[config.mk]
export PLATFORM = ihp-sg13g2
export DESIGN_NAME = mem_port_arbiter_flat
export DESIGN_NICKNAME = d
export VERILOG_FILES = /design/src/rtl/mem_arb_pkg.sv /design/src/rtl/mem_port_arbiter_if.sv /design/src/rtl/mem_arb_pick.sv /design/src/rtl/mem_port_arbiter.sv /design/src/flat_wrapper.sv
export SDC_FILE = /design/constraint.sdc
export NUM_CORES = 1
export LEC_CHECK = 0
export ABC_AREA = 1
export BUFFER_PORTS_ARGS = -buffer_cell sg13g2_buf_4
export CORE_UTILIZATION = 50
export CTS_BUF_LIST = sg13g2_buf_4 sg13g2_buf_8 sg13g2_buf_16
export CTS_CLUSTER_SIZE = 5
export DETAILED_ROUTE_END_ITERATION = 7
export PLACE_DENSITY = 0.87
export SYNTH_ARGS = -nofsm -noshare
export SYNTH_HDL_FRONTEND = slang
export SYNTH_SLANG_ARGS = --single-unit
[constraint.sdc]
create_clock -name i_clk -period 2.2 [get_ports i_clk]
set_input_delay 0 -clock i_clk [delete_from_list [all_inputs] [get_ports i_clk]]
set_output_delay 0 -clock i_clk [all_outputs]
set_load 0.02 [all_outputs]
[src/rtl/mem_arb_pkg.sv]
// Shared types and helpers for the memory port arbiter.
//   state_t : arbiter FSM state encodings
//   owner_t : grant owner encodings (CPU / external port)
//   cnt_width() : counter width for a given maximum value (minimum 1 bit)
package mem_arb_pkg;

  typedef enum logic [1:0] {
    IDLE  = 2'd0,
    ISSUE = 2'd1,
    WAIT  = 2'd2,
    DONE  = 2'd3
  } state_t;

  typedef enum logic {
    OWN_CPU = 1'b0,
    OWN_EXT = 1'b1
  } owner_t;

  localparam int unsigned ADDR_W_DEF     = 16;
  localparam int unsigned DATA_W_DEF     = 16;
  localparam int unsigned MEM_LAT_DEF    = 2;
  localparam int unsigned STARVE_MAX_DEF = 4;

  // Bits needed to hold 0..max_val, never less than one.
  function automatic int unsigned cnt_width(input int unsigned max_val);
    return (max_val < 2) ? 1 : $clog2(max_val + 1);
  endfunction

endpackage

[src/rtl/mem_port_arbiter_if.sv]
// Bus bundle between the two requesters, the memory and the arbiter.
//   master : requester/memory side (drives req fields and mem_rdata)
//   slave  : arbiter side (drives acks, read data, stall, memory strobes, owner)
interface mem_port_arbiter_if #(
  parameter int unsigned ADDR_W = 16,
  parameter int unsigned DATA_W = 16
);

  logic              cpu_req;
  logic              cpu_we;
  logic [ADDR_W-1:0] cpu_addr;
  logic [DATA_W-1:0] cpu_wdata;
  logic              cpu_ack;
  logic [DATA_W-1:0] cpu_rdata;
  logic              cpu_stall;

  logic              ext_req;
  logic              ext_we;
  logic [ADDR_W-1:0] ext_addr;
  logic [DATA_W-1:0] ext_wdata;
  logic              ext_ack;
  logic [DATA_W-1:0] ext_rdata;

  logic              mem_en;
  logic              mem_we;
  logic [ADDR_W-1:0] mem_addr;
  logic [DATA_W-1:0] mem_wdata;
  logic [DATA_W-1:0] mem_rdata;

  logic              owner;

  modport master (
    output cpu_req, cpu_we, cpu_addr, cpu_wdata,
    output ext_req, ext_we, ext_addr, ext_wdata,
    output mem_rdata,
    input  cpu_ack, cpu_rdata, cpu_stall,
    input  ext_ack, ext_rdata,
    input  mem_en, mem_we, mem_addr, mem_wdata,
    input  owner
  );

  modport slave (
    input  cpu_req, cpu_we, cpu_addr, cpu_wdata,
    input  ext_req, ext_we, ext_addr, ext_wdata,
    input  mem_rdata,
    output cpu_ack, cpu_rdata, cpu_stall,
    output ext_ack, ext_rdata,
    output mem_en, mem_we, mem_addr, mem_wdata,
    output owner
  );

endinterface

[src/rtl/mem_arb_pick.sv]
// Priority decision plus starvation counter for the memory port arbiter.
//   i_clk, i_rst      : clock, async active-high reset
//   i_cpu_req/ext_req : pending requests
//   i_eval            : high while the arbiter is in IDLE and may grant
//   o_grant_valid_c   : a grant is made this cycle (combinational)
//   o_grant_owner_c   : winner of this cycle's arbitration (combinational)
module mem_arb_pick
  import mem_arb_pkg::*;
#(
  parameter int unsigned STARVE_MAX = STARVE_MAX_DEF
) (
  input  logic   i_clk,
  input  logic   i_rst,
  input  logic   i_cpu_req,
  input  logic   i_ext_req,
  input  logic   i_eval,
  output logic   o_grant_valid_c,
  output owner_t o_grant_owner_c
);

  localparam int unsigned CNT_W = cnt_width(STARVE_MAX);

  logic [CNT_W-1:0] r_starve_cnt;
  logic             w_starved;
  logic             w_ext_wins;

  assign w_starved       = (r_starve_cnt == CNT_W'(STARVE_MAX));
  // CPU has priority unless ext has lost STARVE_MAX arbitrations in a row.
  assign w_ext_wins      = i_ext_req & (~i_cpu_req | w_starved);
  assign o_grant_valid_c = i_eval & (i_cpu_req | i_ext_req);
  assign o_grant_owner_c = w_ext_wins ? OWN_EXT : OWN_CPU;

  // Count CPU wins that left ext waiting; saturate, clear on ext grant.
  always_ff @(posedge i_clk or posedge i_rst) begin
    if (i_rst) begin
      r_starve_cnt <= '0;
    end else if (o_grant_valid_c) begin
      if (w_ext_wins) begin
        r_starve_cnt <= '0;
      end else if (i_ext_req && !w_starved) begin
        r_starve_cnt <= r_starve_cnt + CNT_W'(1);
      end
    end
  end

endmodule

[src/rtl/mem_port_arbiter.sv]
// Shares one memory port between the CPU datapath and an external requester.
// Serialises transactions, absorbs the fixed memory read latency and stalls
// the CPU until its access completes.
//   i_clk, i_rst : clock, async active-high reset
//   io_bus       : slave side of mem_port_arbiter_if (requests, acks, read
//                  data, cpu_stall, memory strobes, owner)
module mem_port_arbiter
  import mem_arb_pkg::*;
#(
  parameter int unsigned ADDR_W     = ADDR_W_DEF,
  parameter int unsigned DATA_W     = DATA_W_DEF,
  parameter int unsigned MEM_LAT    = MEM_LAT_DEF,
  parameter int unsigned STARVE_MAX = STARVE_MAX_DEF
) (
  input  logic                i_clk,
  input  logic                i_rst,
  mem_port_arbiter_if.slave   io_bus
);

  localparam int unsigned WAIT_W = cnt_width(MEM_LAT - 1);

  state_t            r_state;
  owner_t            r_owner;
  logic              r_we;
  logic [ADDR_W-1:0] r_addr;
  logic [DATA_W-1:0] r_wdata;
  logic [DATA_W-1:0] r_rdata_q;
  logic [WAIT_W-1:0] r_wait_cnt;
  logic              r_mem_en;
  logic              r_mem_we;
  logic [ADDR_W-1:0] r_mem_addr;
  logic [DATA_W-1:0] r_mem_wdata;
  logic              r_cpu_ack;
  logic              r_ext_ack;

  logic              w_eval;
  logic              w_grant_valid;
  owner_t            w_grant_owner;
  logic              w_win_ext;
  logic              w_win_we;
  logic [ADDR_W-1:0] w_win_addr;
  logic [DATA_W-1:0] w_win_wdata;

  assign w_eval = (r_state == IDLE);

  mem_arb_pick #(
    .STARVE_MAX (STARVE_MAX)
  ) u_pick (
    .i_clk           (i_clk),
    .i_rst           (i_rst),
    .i_cpu_req       (io_bus.cpu_req),
    .i_ext_req       (io_bus.ext_req),
    .i_eval          (w_eval),
    .o_grant_valid_c (w_grant_valid),
    .o_grant_owner_c (w_grant_owner)
  );

  // Request fields of the arbitration winner.
  assign w_win_ext   = (w_grant_owner == OWN_EXT);
  assign w_win_we    = w_win_ext ? io_bus.ext_we    : io_bus.cpu_we;
  assign w_win_addr  = w_win_ext ? io_bus.ext_addr  : io_bus.cpu_addr;
  assign w_win_wdata = w_win_ext ? io_bus.ext_wdata : io_bus.cpu_wdata;

  // Transaction FSM; memory strobes and acks are registered so they are
  // valid exactly in the ISSUE and DONE cycles respectively.
  always_ff @(posedge i_clk or posedge i_rst) begin
    if (i_rst) begin
      r_state     <= IDLE;
      r_owner     <= OWN_CPU;
      r_we        <= 1'b0;
      r_addr      <= '0;
      r_wdata     <= '0;
      r_rdata_q   <= '0;
      r_wait_cnt  <= '0;
      r_mem_en    <= 1'b0;
      r_mem_we    <= 1'b0;
      r_mem_addr  <= '0;
      r_mem_wdata <= '0;
      r_cpu_ack   <= 1'b0;
      r_ext_ack   <= 1'b0;
    end else begin
      r_mem_en    <= 1'b0;
      r_mem_we    <= 1'b0;
      r_mem_addr  <= '0;
      r_mem_wdata <= '0;
      r_cpu_ack   <= 1'b0;
      r_ext_ack   <= 1'b0;

      case (r_state)
        IDLE: begin
          if (w_grant_valid) begin
            r_owner     <= w_grant_owner;
            r_we        <= w_win_we;
            r_addr      <= w_win_addr;
            r_wdata     <= w_win_wdata;
            r_mem_en    <= 1'b1;
            r_mem_we    <= w_win_we;
            r_mem_addr  <= w_win_addr;
            r_mem_wdata <= w_win_wdata;
            r_state     <= ISSUE;
          end
        end

        ISSUE: begin
          if (r_we) begin
            // Write commits during ISSUE; acknowledge next cycle.
            r_cpu_ack <= (r_owner == OWN_CPU);
            r_ext_ack <= (r_owner == OWN_EXT);
            r_state   <= DONE;
          end else begin
            r_wait_cnt <= WAIT_W'(MEM_LAT - 1);
            r_state    <= WAIT;
          end
        end

        WAIT: begin
          if (r_wait_cnt == '0) begin
            r_rdata_q <= io_bus.mem_rdata;
            r_cpu_ack <= (r_owner == OWN_CPU);
            r_ext_ack <= (r_owner == OWN_EXT);
            r_state   <= DONE;
          end else begin
            r_wait_cnt <= r_wait_cnt - WAIT_W'(1);
          end
        end

        DONE: begin
          r_state <= IDLE;
        end

        default: begin
          r_state <= IDLE;
        end
      endcase
    end
  end

  assign io_bus.cpu_ack   = r_cpu_ack;
  assign io_bus.ext_ack   = r_ext_ack;
  assign io_bus.cpu_rdata = r_rdata_q;
  assign io_bus.ext_rdata = r_rdata_q;
  // Only combinational output: lets the control FSM hold in the same cycle.
  assign io_bus.cpu_stall = io_bus.cpu_req & ~r_cpu_ack;
  assign io_bus.mem_en    = r_mem_en;
  assign io_bus.mem_we    = r_mem_we;
  assign io_bus.mem_addr  = r_mem_addr;
  assign io_bus.mem_wdata = r_mem_wdata;
  assign io_bus.owner     = r_owner;

endmodule

[src/flat_wrapper.sv]
// flat-port wrapper written by rule: the top's interface ports become plain ports
module mem_port_arbiter_flat import mem_arb_pkg::*;
#(
  parameter int unsigned ADDR_W     = ADDR_W_DEF,
  parameter int unsigned DATA_W     = DATA_W_DEF,
  parameter int unsigned MEM_LAT    = MEM_LAT_DEF,
  parameter int unsigned STARVE_MAX = STARVE_MAX_DEF
)
  (i_clk, i_rst, io_bus_cpu_req, io_bus_cpu_we, io_bus_cpu_addr, io_bus_cpu_wdata, io_bus_ext_req, io_bus_ext_we, io_bus_ext_addr, io_bus_ext_wdata, io_bus_mem_rdata, io_bus_cpu_ack, io_bus_cpu_rdata, io_bus_cpu_stall, io_bus_ext_ack, io_bus_ext_rdata, io_bus_mem_en, io_bus_mem_we, io_bus_mem_addr, io_bus_mem_wdata, io_bus_owner);
  mem_port_arbiter_if #(.ADDR_W(ADDR_W), .DATA_W(DATA_W)) io_bus_i ();
  input  logic i_clk;
  input  logic i_rst;
  input wire logic [$bits(io_bus_i.cpu_req)-1:0] io_bus_cpu_req;
  input wire logic [$bits(io_bus_i.cpu_we)-1:0] io_bus_cpu_we;
  input wire logic [$bits(io_bus_i.cpu_addr)-1:0] io_bus_cpu_addr;
  input wire logic [$bits(io_bus_i.cpu_wdata)-1:0] io_bus_cpu_wdata;
  input wire logic [$bits(io_bus_i.ext_req)-1:0] io_bus_ext_req;
  input wire logic [$bits(io_bus_i.ext_we)-1:0] io_bus_ext_we;
  input wire logic [$bits(io_bus_i.ext_addr)-1:0] io_bus_ext_addr;
  input wire logic [$bits(io_bus_i.ext_wdata)-1:0] io_bus_ext_wdata;
  input wire logic [$bits(io_bus_i.mem_rdata)-1:0] io_bus_mem_rdata;
  output wire logic [$bits(io_bus_i.cpu_ack)-1:0] io_bus_cpu_ack;
  output wire logic [$bits(io_bus_i.cpu_rdata)-1:0] io_bus_cpu_rdata;
  output wire logic [$bits(io_bus_i.cpu_stall)-1:0] io_bus_cpu_stall;
  output wire logic [$bits(io_bus_i.ext_ack)-1:0] io_bus_ext_ack;
  output wire logic [$bits(io_bus_i.ext_rdata)-1:0] io_bus_ext_rdata;
  output wire logic [$bits(io_bus_i.mem_en)-1:0] io_bus_mem_en;
  output wire logic [$bits(io_bus_i.mem_we)-1:0] io_bus_mem_we;
  output wire logic [$bits(io_bus_i.mem_addr)-1:0] io_bus_mem_addr;
  output wire logic [$bits(io_bus_i.mem_wdata)-1:0] io_bus_mem_wdata;
  output wire logic [$bits(io_bus_i.owner)-1:0] io_bus_owner;
  assign io_bus_i.cpu_req = io_bus_cpu_req;
  assign io_bus_i.cpu_we = io_bus_cpu_we;
  assign io_bus_i.cpu_addr = io_bus_cpu_addr;
  assign io_bus_i.cpu_wdata = io_bus_cpu_wdata;
  assign io_bus_i.ext_req = io_bus_ext_req;
  assign io_bus_i.ext_we = io_bus_ext_we;
  assign io_bus_i.ext_addr = io_bus_ext_addr;
  assign io_bus_i.ext_wdata = io_bus_ext_wdata;
  assign io_bus_i.mem_rdata = io_bus_mem_rdata;
  assign io_bus_cpu_ack = io_bus_i.cpu_ack;
  assign io_bus_cpu_rdata = io_bus_i.cpu_rdata;
  assign io_bus_cpu_stall = io_bus_i.cpu_stall;
  assign io_bus_ext_ack = io_bus_i.ext_ack;
  assign io_bus_ext_rdata = io_bus_i.ext_rdata;
  assign io_bus_mem_en = io_bus_i.mem_en;
  assign io_bus_mem_we = io_bus_i.mem_we;
  assign io_bus_mem_addr = io_bus_i.mem_addr;
  assign io_bus_mem_wdata = io_bus_i.mem_wdata;
  assign io_bus_owner = io_bus_i.owner;
  mem_port_arbiter #(.ADDR_W(ADDR_W), .DATA_W(DATA_W), .MEM_LAT(MEM_LAT), .STARVE_MAX(STARVE_MAX)) u_core (.i_clk(i_clk), .i_rst(i_rst), .io_bus(io_bus_i));
endmodule
==> results of run 1 <==
-- through the flow --
stage                     hold slack [ns]   util  instances  area (sq um)  worst slack (ns)
after floorplan                    0.0965      -        245          4930             0.940
after global placement              0.183  0.753        397          7040             0.954
after detailed placement            0.193  0.753        397          7040             0.870
-- cell families after synthesis --
kind of cell           after synthesis
buffers and inverters               40
multiplexers                        16
flip-flops                          60
XOR/XNOR                             2
AND/OR/NAND/NOR                    119
AO/OA/AOI/OAI                        8
-- cell usage after synthesis, types with 2 or more instances --
library cell  number
buf_4              2
nand2_1            7
nor2_2             5
inv_1             11
o21ai_1            3
nand2_2            3
a21oi_1            4
nor2b_1            2
nor3_2            31
buf_1             18
dfrbpq_1          60
nor2_1            63
mux2_1            16
nor3_1             2
buf_2              2
nand3_1            5
buf_8              6
==> impl_metrics.ini, run 1 <==
[synth]
synth_cells = 245
muxShareOfSynthArea = 0.0589
syn_area_sq_mm = 0.00493
synth-compound-area-share = 0.0158
synth.top_cell.area_share = 0.596
ys_top_cells_by_area = dfrbpq_1 (60%), nor3_2 (10%), nor2_1 (9.3%)
syn_avg_cell_area_sq_um = 20.1
yosysSeqAreaShare = 0.596
synth_warnings = 1
syn-num-nets = 331
synthSimpleGateAreaFrac = 0.242
synth_top_cell_by_area = dfrbpq_1
ys.flop_type = dfrbpq_1
synth_comb_area_leader = simple AND/OR/NAND/NOR gates
synth_seq_cells = 60
yosys.area_share.xor_xnor = 0.00589
yosys.cell_types.count = 22

[clocking]
cts_setup_buffers = 0
cts_resized = 0
clockBufferDepth = 2
cts_buffers = 17
htree_levels = 4
cts.sinks = 60
hold_buffers = 87
cts_root_buffer = buf_4

[placement]
place.gp.congestion = 0.549
portBuffers = 155
dp_hpwl_mm = 9.49

[status]
status = stopped before the end
first-error = [ERROR DPL-0033] detailed placement checks failed during check placement.
outcome.stop_stage = clock tree synthesis (4_1_cts)

[floorplanning]
die_h_um = 134
num_rows = 25
pin_count = 156
initial_utilization = 0.527
die_w_um = 134
==> run 2: changes to the inputs <==
- CORE_UTILIZATION: 50 -> 35
- CTS_BUF_LIST: sg13g2_buf_4 sg13g2_buf_8 sg13g2_buf_16 -> not set
- CTS_CLUSTER_SIZE: 5 -> not set
- PLACE_DENSITY: 0.87 -> not set
- PLACE_DENSITY_LB_ADDON: not set -> 0.15
==> run 2 against run 1 <==
The flow now finishes, with violations (max-fanout violations). Synthesized cell count did not move. Area after synthesis did not move.
==> impl_metrics.ini, run 2 <==
[synth]
synthTopCellsByCount = nor2_1 (63), dfrbpq_1 (60), nor3_2 (31), buf_1 (18), mux2_1 (16)
yosysSeqAreaShare = 0.596
syn_avg_cell_area_sq_um = 20.1
synth.top_cell.area_share = 0.596
synth_seq_cells = 60
syn_area_sq_mm = 0.00493
synth_cells = 245
syn-num-nets = 331
ys_top_cells_by_area = dfrbpq_1 (60%), nor3_2 (10%), nor2_1 (9.3%)
synth_top_cell_by_area = dfrbpq_1
synth_most_common_cell = nor2_1
yosys.cell_types.count = 22
ys.flop_type = dfrbpq_1
synth_warnings = 1

[placement]
place.gp.congestion = 0.548
pre_cts_slack_ns = 0.878
dpl_cell_area_sq_mm = 0.00705
dp_cells = 399
dp_hpwl_mm = 9.35
portBuffers = 155

[drt]
metal3_length_mm = 5.27
routed_wirelength_mm = 12.4
drc_errors = 0
vias = 2385
highest_layer = Metal4
final_antenna_net_count = 0
dr_wl_metal4_um = 31
first_pass_iters = 4
drt-initial-drc-count = 69
vias_per_cell = 4.70
wl_metal2_mm = 7.09
wl_per_cell_um = 24.4

[floorplanning]
die_h_um = 154
coreArea_sq_mm = 0.0138
num_rows = 31
n_tap_cell = 0
die-area_sq_mm = 0.0236
pin_count = 156
die_w_um = 154
initial_utilization = 0.356

[critical_path]
reg2reg_slack_ns = 0.53
cp_max_fo = 8
cp-startpoint = u_core.u_pick.r_starve_cnt[0]
critPathCaptureType = flop
r2r-start = u_core.u_pick.r_starve_cnt[0]
cp-start-kind = flop
worstSetupEndpoint = u_core.io_bus.mem_addr[3]
cp.arrival_ns = 1.88
reg2reg_depth = 10
crit_required_ns = 2.41
r2r-end = u_core.io_bus.mem_addr[3]
path_class = reg2reg

[pwr]
pwr-share-seq = 0.460
pwr-share-clk = 0.182
p_sw_uw = 1180
combPwrFrac = 0.358
power_density_mw_per_mm2 = 532
cellLeakagePower_uw = 0.414
ir_worst_vdd_mv = 6.51
p_sw_frac = 0.249
p_int_uw = 3550

[timing]
hold_ws_ns = 0.230
hold_viol = 0
skew_ns = 0.00438
setup_viol = 0
fin_crit_sh = 0.760
maxSlewViolCount = 0
drv_fanout = 1
fin_setup_tns_ns = 0
fmax_ghz = 0.598
timing.final.crit_period_ns = 1.67
finalWorstSetupSlack_ns = 0.528
rsz0062_at_grt = no
relSlewSlack = 0.905
tightest_slew_ns = 0.238

[layout]
multi_input_area_sq_mm = 0.00159
fillers = 624
syn_to_final_growth_pct = 80.4
drive_above_1_share = 0.418
mostFrequentLayoutCell = buf_4
nets = 591
design_area_sq_mm = 0.00889
ff_latch_area_sq_mm = 0.00294
num_antenna_cells = 0
layout_common_cells = buf_4 (156), dlygate4sd3_1 (87), nor2_1 (63)
instances_no_fill = 507

[status]
status = finished, violations left
violations = max-fanout violations

[clocking]
clock_latency_ns = 0.33
cts_buffers = 17
cts_resized = 0
path_clk_slew_ns = 0.03
cts_root_buffer = buf_4
cts_setup_buffers = 0
hold_buffers = 87
cts_tree = done
htree_levels = 4
cts.sinks = 60
clockBufferDepth = 2

[global_route]
gr-usage-all-layers = 0.0728
grt_pass1_wl_mm = 18.7
grt_pass1_vias = 2619
grt_max_degree = 17
grt-ovfl-total = 0
antenna_found_initial = 0

[hold_path]
hp-class = in2reg

[job]
maxCapViolCount = 0
## run 2: cell counts after synthesis
Identical to the previous run, type by type.
## run 2: kinds of logic after synthesis
group / count (synthesis) / share of synthesized area
and+or+nand+nor: 119 / 0.242
DFF: 60 / 0.596
buffers and inverters: 40 / 0.0806
muxes: 16 / 0.0589
AOI/OAI and AO/OA: 8 / 0.0158
xor gates and xnor gates: 2 / 0.00589
## run 2: final cells by class
| type | instances | area share |
|---|---|---|
| Clock inverter | 4 | 0.00245 |
| Timing Repair Buffer | 269 | 0.435 |
| Multi-Input combinational cell | 145 | 0.179 |
| Inverter | 12 | 0.00878 |
| Clock buffer | 17 | 0.0441 |
| Sequential cell | 60 | 0.331 |
## run 2: worst max-delay path, stage by stage, from the launching register on
cell and delay [ns]:
dfrbpq_1 0.21, nor2_2 0.05, nand2_2 0.03, nand2_2 0.06, nand2_2 0.07, buf_1 0.18, buf_1 0.20, buf_1 0.19
nor2_1 0.08, nor3_2 0.09, dlygate4sd3_1 0.38
## run 2: routing by layer
metal   up-vias  track usage
Metal1     1353            -
Metal3       10        0.110
Metal2     1022        0.192
Metal4        0            0
Metal5        -            0
## run 2: per-stage QoR
stage / total power [uW] / utilization
after CTS: 4760 / 0.642
after detailed placement: 3660 / 0.510
after floorplan: 2950 / -
after global routing: 4940 / 0.642
after global placement: 3640 / 0.510
final: 4730 / 0.642
## run 2: worst min-delay path by stage
stage / from / to / slack [ns] / cells after the start
floorplan: io_bus_cpu_req / io_bus_cpu_stall / 0.1 / 1
global placement: io_bus_cpu_wdata[8] / u_core.io_bus.mem_wdata[8] / 0.18 / 3
detailed placement: io_bus_cpu_wdata[8] / u_core.io_bus.mem_wdata[8] / 0.18 / 3
CTS: io_bus_ext_wdata[15] / u_core.io_bus.mem_wdata[15] / 0.22 / 4
global route: io_bus_ext_wdata[12] / u_core.io_bus.mem_wdata[12] / 0.22 / 4
finish: io_bus_ext_wdata[15] / u_core.io_bus.mem_wdata[15] / 0.23 / 4
## run 2: power by group through the flow
| stage | Clock, uW | Sequential (uW) | Combinational, uW |
|---|---|---|---|
| after CTS | 878 | 2180 | 1710 |
| after global routing | 925 | 2210 | 1810 |
| after detailed placement | 0 | 2190 | 1470 |
| final | 861 | 2170 | 1690 |
| after global placement | 0 | 2180 | 1460 |
| after floorplan | 0 | 2330 | 619 |
(Power assumes the default switching activity.)
==> run 3: changes to the inputs <==
- ABC_AREA: 1 -> 0
- clock period: 2.2 -> 1.65 ns (I/O delays scaled with it)
==> run 3 against run 2 <==
The run still ends with max-fanout violations unresolved. Core utilization is 2.1 points lower. Largest cell class unchanged. Fmax is 10% higher. Worst hold slack worse by 0.026 ns. Sequential cell count stayed put. Critical path depth is 3 lower. Clock-buffer cell count stayed put. Synthesized cell count is 2.0% higher. Sequential power is 33% higher. Register-to-register slack worse by 0.40 ns. Setup slack worse by 0.40 ns.
==> impl_metrics.ini, run 3 <==
[status]
status = finished, violations left
violations = max-fanout violations

[placement]
dp_cells = 405
place.gp.congestion = 0.558
portBuffers = 155
dp_hpwl_mm = 9.69

[timing]
relSlewSlack = 0.828
maxSlewViolCount = 0
tightest_slew_ns = 0.431
rsz0062_at_grt = no
timing.final.crit_period_ns = 1.52
fin_crit_sh = 0.920
setup_viol = 0
hold_viol = 0
fmax_ghz = 0.658
skew_ns = 0.00630
fin_setup_tns_ns = 0
drv_fanout = 1

[layout]
fillers = 685
instances_no_fill = 515
nets = 599
ff_latch_area_sq_mm = 0.00294
num_antenna_cells = 0
multi_input_area_sq_mm = 0.00184
syn_to_final_growth_pct = 74.8
mostFrequentLayoutCell = buf_4
layout_common_cells = buf_4 (159), dlygate4sd3_1 (87), nand2_2 (60), dfrbpq_1 (60), a21oi_2 (31)
drive_above_1_share = 0.542

[synth]
syn-num-nets = 336
synthTopCellsByCount = dfrbpq_1 (60), nand2_2 (60), a21oi_2 (31), buf_1 (16), mux2_1 (16)
syn_area_sq_mm = 0.00524
ys.flop_type = dfrbpq_1
synth_seq_cells = 60
ys_top_cells_by_area = dfrbpq_1 (56%), nand2_2 (12%), a21oi_2 (8.6%)
synth_warnings = 1
yosys.cell_types.count = 27
synth_top_cell_by_area = dfrbpq_1
yosysSeqAreaShare = 0.561
synth_cells = 250
synth.top_cell.area_share = 0.561
syn_avg_cell_area_sq_um = 21.0

[floorplanning]
pin_count = 156
n_tap_cell = 0
die_w_um = 157
die_h_um = 157
coreArea_sq_mm = 0.0147
initial_utilization = 0.355
die-area_sq_mm = 0.0248
num_rows = 32

[pwr]
ir_worst_vdd_mv = 8.71
power_density_mw_per_mm2 = 720
cellLeakagePower_uw = 0.460

[clocking]
cts.sinks = 60
cts_tree = done
path_clk_slew_ns = 0.03
cts_buffers = 17
htree_levels = 4
cts_root_buffer = buf_4
clockBufferDepth = 2
clock_latency_ns = 0.33

[hold_path]
whs_path_depth = 4
hold_start = io_bus_cpu_addr[13]
hold_end = u_core.io_bus.mem_addr[13]
hp-class = in2reg

[drt]
vias_per_cell = 4.88
final_antenna_net_count = 0
vias = 2511
drt-initial-drc-count = 139
drc_errors = 0
wl_per_cell_um = 25.5
first_pass_iters = 4
routed_wirelength_mm = 13.1

[global_route]
grt_max_degree = 17
grt_pass1_vias = 2850
gr-usage-all-layers = 0.0730
antenna_found_initial = 0
grt-ovfl-total = 0
grt_pass1_wl_mm = 19.9

[job]
maxCapViolCount = 0

[critical_path]
critPathCaptureType = flop
cp.arrival_ns = 1.73
crit_required_ns = 1.86
crit_slowest_cell = dlygate4sd3_1
cp-startpoint = u_core.u_pick.r_starve_cnt[0]
path_class = reg2reg
r2r-start = u_core.u_pick.r_starve_cnt[0]
cp-start-kind = flop
cp_max_fo = 8
path_cells = nor2b_2, a21oi_2, buf_2, buf_2, nand2_2, a21oi_2, dlygate4sd3_1
reg2reg_slack_ns = 0.13
r2r-end = u_core.io_bus.mem_addr[8]
max_stage_delay_ns = 0.37
reg2reg_depth = 7
==> run 3: changes by cell type after synthesis, sizes merged, moves of 2 or more <==
| cell | previous run | this run |
|---|---|---|
| a21oi | 4 | 41 |
| nor3 | 33 | 1 |
| nand2b | 0 | 2 |
| a21o | 0 | 2 |
| nor2b | 2 | 6 |
| inv | 12 | 6 |
| nand2 | 10 | 71 |
| nand3 | 5 | 3 |
| nor2 | 68 | 1 |
| o21ai | 3 | 7 |
==> run 3: area by class of cell <==
| cell class | count | area share |
|---|---|---|
| clock buffers | 17 | 0.0428 |
| inverters | 6 | 0.00416 |
| clock inverters | 4 | 0.00238 |
| multi-input cells | 155 | 0.201 |
| repair buffers | 273 | 0.429 |
| flip-flops and latches | 60 | 0.321 |
==> run 3: how the worst max path moves through the flow <==
stage	depth (start not counted)	endpoint	slack [ns]
after detailed placement	6	u_core.io_bus.mem_addr[6]	0.46
after floorplan	1	u_core.io_bus.cpu_ack	0.39
after CTS	7	u_core.io_bus.mem_wdata[7]	0.1
after global routing	7	u_core.io_bus.mem_wdata[4]	0.01
after global placement	6	u_core.io_bus.mem_wdata[7]	0.51
final	7	u_core.io_bus.mem_addr[8]	0.13
==> run 3: through the flow <==
step                total power [uW]  utilization  hold WS (ns)  setup slack (ns)  instance area (sq um)
finish                          6600        0.621         0.205             0.131                   9160
global route                    6920        0.621         0.175            0.0143                   9160
CTS                             6610        0.619         0.194            0.0985                   9130
detailed placement              5150        0.495         0.166             0.463                   7300
global placement                5120        0.495         0.165             0.511                   7300
floorplan                       4270            -        0.0965             0.390                   5240
==> run 3: critical path, delay by kind of cell (launching register included) <==
family                 cells  cell delay (ns)
flip-flops                 1             0.25
buffers and inverters      3             0.75
AND/OR/NAND/NOR            2             0.14
AO/OA/AOI/OAI              2             0.26
==> run 3: power breakdown <==
part	total (uW)	switching, uW	internal (uW)
Sequential	2890	209	2680
Combinational	2550	1150	1400
Clock	1150	415	736
==> run 3: kinds of logic after synthesis <==
kind of cell | synth area share
compound gates | 0.123
mux | 0.0554
xor+xnor | 0.00277
flops | 0.561
simple gates | 0.170
buf+inv | 0.0886
==> run 3: what timing repair did <==
action	in CTS	in global routing
endpoints found under the hold margin	56	0
setup endpoints to repair	0	4
hold buffers	87	0
setup buffers	0	2
gates resized for setup	0	1
==> run 3: routing by layer <==
metal   wire [um]  share of wire  global-route usage  vias to the layer above
Metal1          -              -                   -                     1384
Metal2       7100           0.54               0.183                     1106
Metal3       5920           0.45               0.116                       21
Metal4        114         0.0087                   0                        0
Metal5          0              0                   0                        -
==> run 4: changes to the inputs <==
- CELL_PAD_IN_SITES_DETAIL_PLACEMENT: not set -> 0
- CELL_PAD_IN_SITES_GLOBAL_PLACEMENT: not set -> 1
==> run 4 against run 3 <==
The flow still finishes with violations (max-fanout violations). Clock-buffer cell count unchanged. Setup slack worse by 0.030 ns. Sequential share of layout area up 0.15 points. Worst hold slack worse by 0.17 ns. Highest routed layer is now Metal5. Fmax down 1.9%. Clock power about the same. Register-to-register slack worse by 0.03 ns. Sequential cell count unchanged. Die area unchanged. Largest cell class unchanged. Total power down 0.51%. Sequential power about the same. First-iteration DRC count down 43%.
==> impl_metrics.ini, run 4 (synthesis results as in run 3) <==
[critical_path]
timing.critical_path.buf_inv = 3
path_cells = inv_1, and3_1, nand3_1, dlygate4sd3_1, o21ai_1, dlygate4sd3_1
reg2reg_depth = 6
reg2reg_slack_ns = 0.10
r2r-end = u_core.u_pick.r_starve_cnt[1]
max_stage_delay_ns = 0.41
cp_max_fo = 5
crit_family = buffers and inverters
crit_slowest_cell = dlygate4sd3_1
path_common_cell = dlygate4sd3_1
crit_required_ns = 1.87
path_class = reg2reg
r2r-start = u_core.r_state[1]
critPathCaptureType = flop
cp-start-kind = flop
cp.arrival_ns = 1.77

[drt]
vias_per_cell = 4.92
wl_metal2_mm = 7.07
routed_wirelength_mm = 13.0
dr_wl_metal4_um = 65
wl_per_cell_um = 25.4
metal3_length_mm = 5.86
vias = 2521
first_pass_iters = 4
final_antenna_net_count = 0
drc_errors = 0
drt-initial-drc-count = 79

[floorplanning]
initial_utilization = 0.355
coreArea_sq_mm = 0.0147
die-area_sq_mm = 0.0248
die_w_um = 157
n_tap_cell = 0
num_rows = 32
die_h_um = 157
pin_count = 156

[layout]
num_antenna_cells = 0
layout_common_cells = buf_4 (157), dlygate4sd3_1 (87), nand2_2 (60), dfrbpq_1 (60), a21oi_2 (31)
syn_to_final_growth_pct = 74.0
nets = 596
design_area_sq_mm = 0.00912
mostFrequentLayoutCell = buf_4
instances_no_fill = 512
fin_util = 0.618
drive_above_1_share = 0.533

[placement]
place.gp.congestion = 0.548
pre_cts_slack_ns = 0.485
dpl_cell_area_sq_mm = 0.00728
portBuffers = 155
dp_hpwl_mm = 9.76
dp_cells = 404

[timing]
maxSlewViolCount = 0
fin_setup_tns_ns = 0
timing.final.crit_period_ns = 1.55
finalWorstSetupSlack_ns = 0.102
fin_crit_sh = 0.938
drv_fanout = 1
relSlewSlack = 0.858
skew_ns = 0.00595
tightest_slew_ns = 0.356
rsz0062_at_grt = no
setup_viol = 0
fmax_ghz = 0.646
hold_viol = 0

[clocking]
path_clk_slew_ns = 0.03
htree_levels = 4
cts_setup_buffers = 0
clock_latency_ns = 0.33
cts_tree = done
cts_root_buffer = buf_4
clockBufferDepth = 2
cts.sinks = 60
cts_buffers = 17

[global_route]
grt-ovfl-total = 0
grt_max_degree = 17
grt_pass1_wl_mm = 20.2
gr-usage-all-layers = 0.0738
grt_pass1_vias = 2865
antenna_found_initial = 0

[job]
maxCapViolCount = 0

[pwr]
pwr-share-clk = 0.175
cellLeakagePower_uw = 0.459
ir_worst_vdd_mv = 8.74
p_int_uw = 4800
p_sw_frac = 0.268
power_density_mw_per_mm2 = 720
combPwrFrac = 0.384
p_sw_uw = 1760
pwr-share-seq = 0.441

[status]
violations = max-fanout violations
status = finished, violations left

[hold_path]
hp-class = in2async
[run 4: repair_timing]
| item | in CTS | in global routing |
|---|---|---|
| hold buffers | 87 | 0 |
| endpoints found under the hold margin | 54 | 0 |
| gates resized for setup | 0 | 1 |
| setup endpoints to repair | 0 | 1 |
[run 4: power groups by stage]
stage	combinational (uW)	sequential, uW	clock, uW
after global placement	2230	2900	0
after detailed placement	2230	2910	0
after floorplan	1170	3100	0
after CTS	2550	2900	1180
after global routing	2720	2940	1250
final	2520	2890	1150
[run 4: metal layers]
metal,global-route usage,part of all wire,vias up
Metal3,0.117,0.45,19
Metal4,0,0.0050,4
Metal1,-,-,1377
Metal2,0.186,0.54,1121
Metal5,0,0.0012,-
[run 4: area by class of cell]
cell class / instances / area (sq um)
Clock inverter: 4 / 21.8
Sequential cell: 60 / 2940
Multi-Input combinational cell: 155 / 1840
Clock buffer: 17 / 392
Timing Repair Buffer: 270 / 3890
Inverter: 6 / 38.1
Fill cell: 705 / 5630
[run 4: worst max path at each step]
stage | to | cells past startpoint | startpoint
after floorplan | u_core.io_bus.cpu_ack | 1 | i_rst
after global placement | u_core.io_bus.mem_wdata[8] | 4 | u_core.r_state[1]
after detailed placement | u_core.io_bus.mem_wdata[2] | 6 | u_core.u_pick.r_starve_cnt[0]
after CTS | u_core.io_bus.mem_wdata[2] | 7 | u_core.u_pick.r_starve_cnt[0]
after global routing | u_core.u_pick.r_starve_cnt[1] | 6 | u_core.r_state[1]
final | u_core.u_pick.r_starve_cnt[1] | 6 | u_core.r_state[1]
[run 4: metrics by stage]
stage | power (uW) | hold slack, ns
CTS | 6630 | 0.0505
global route | 6910 | 0.0575
global placement | 5120 | 0.165
finish | 6560 | 0.0331
detailed placement | 5140 | 0.167
floorplan | 4270 | 0.0965
[run 4: worst register-to-register path, stage by stage, from the launching register on]
cell           delay, ns
dfrbpq_1            0.22
inv_1               0.09
and3_1              0.15
nand3_1             0.10
dlygate4sd3_1       0.41
o21ai_1             0.09
dlygate4sd3_1       0.38
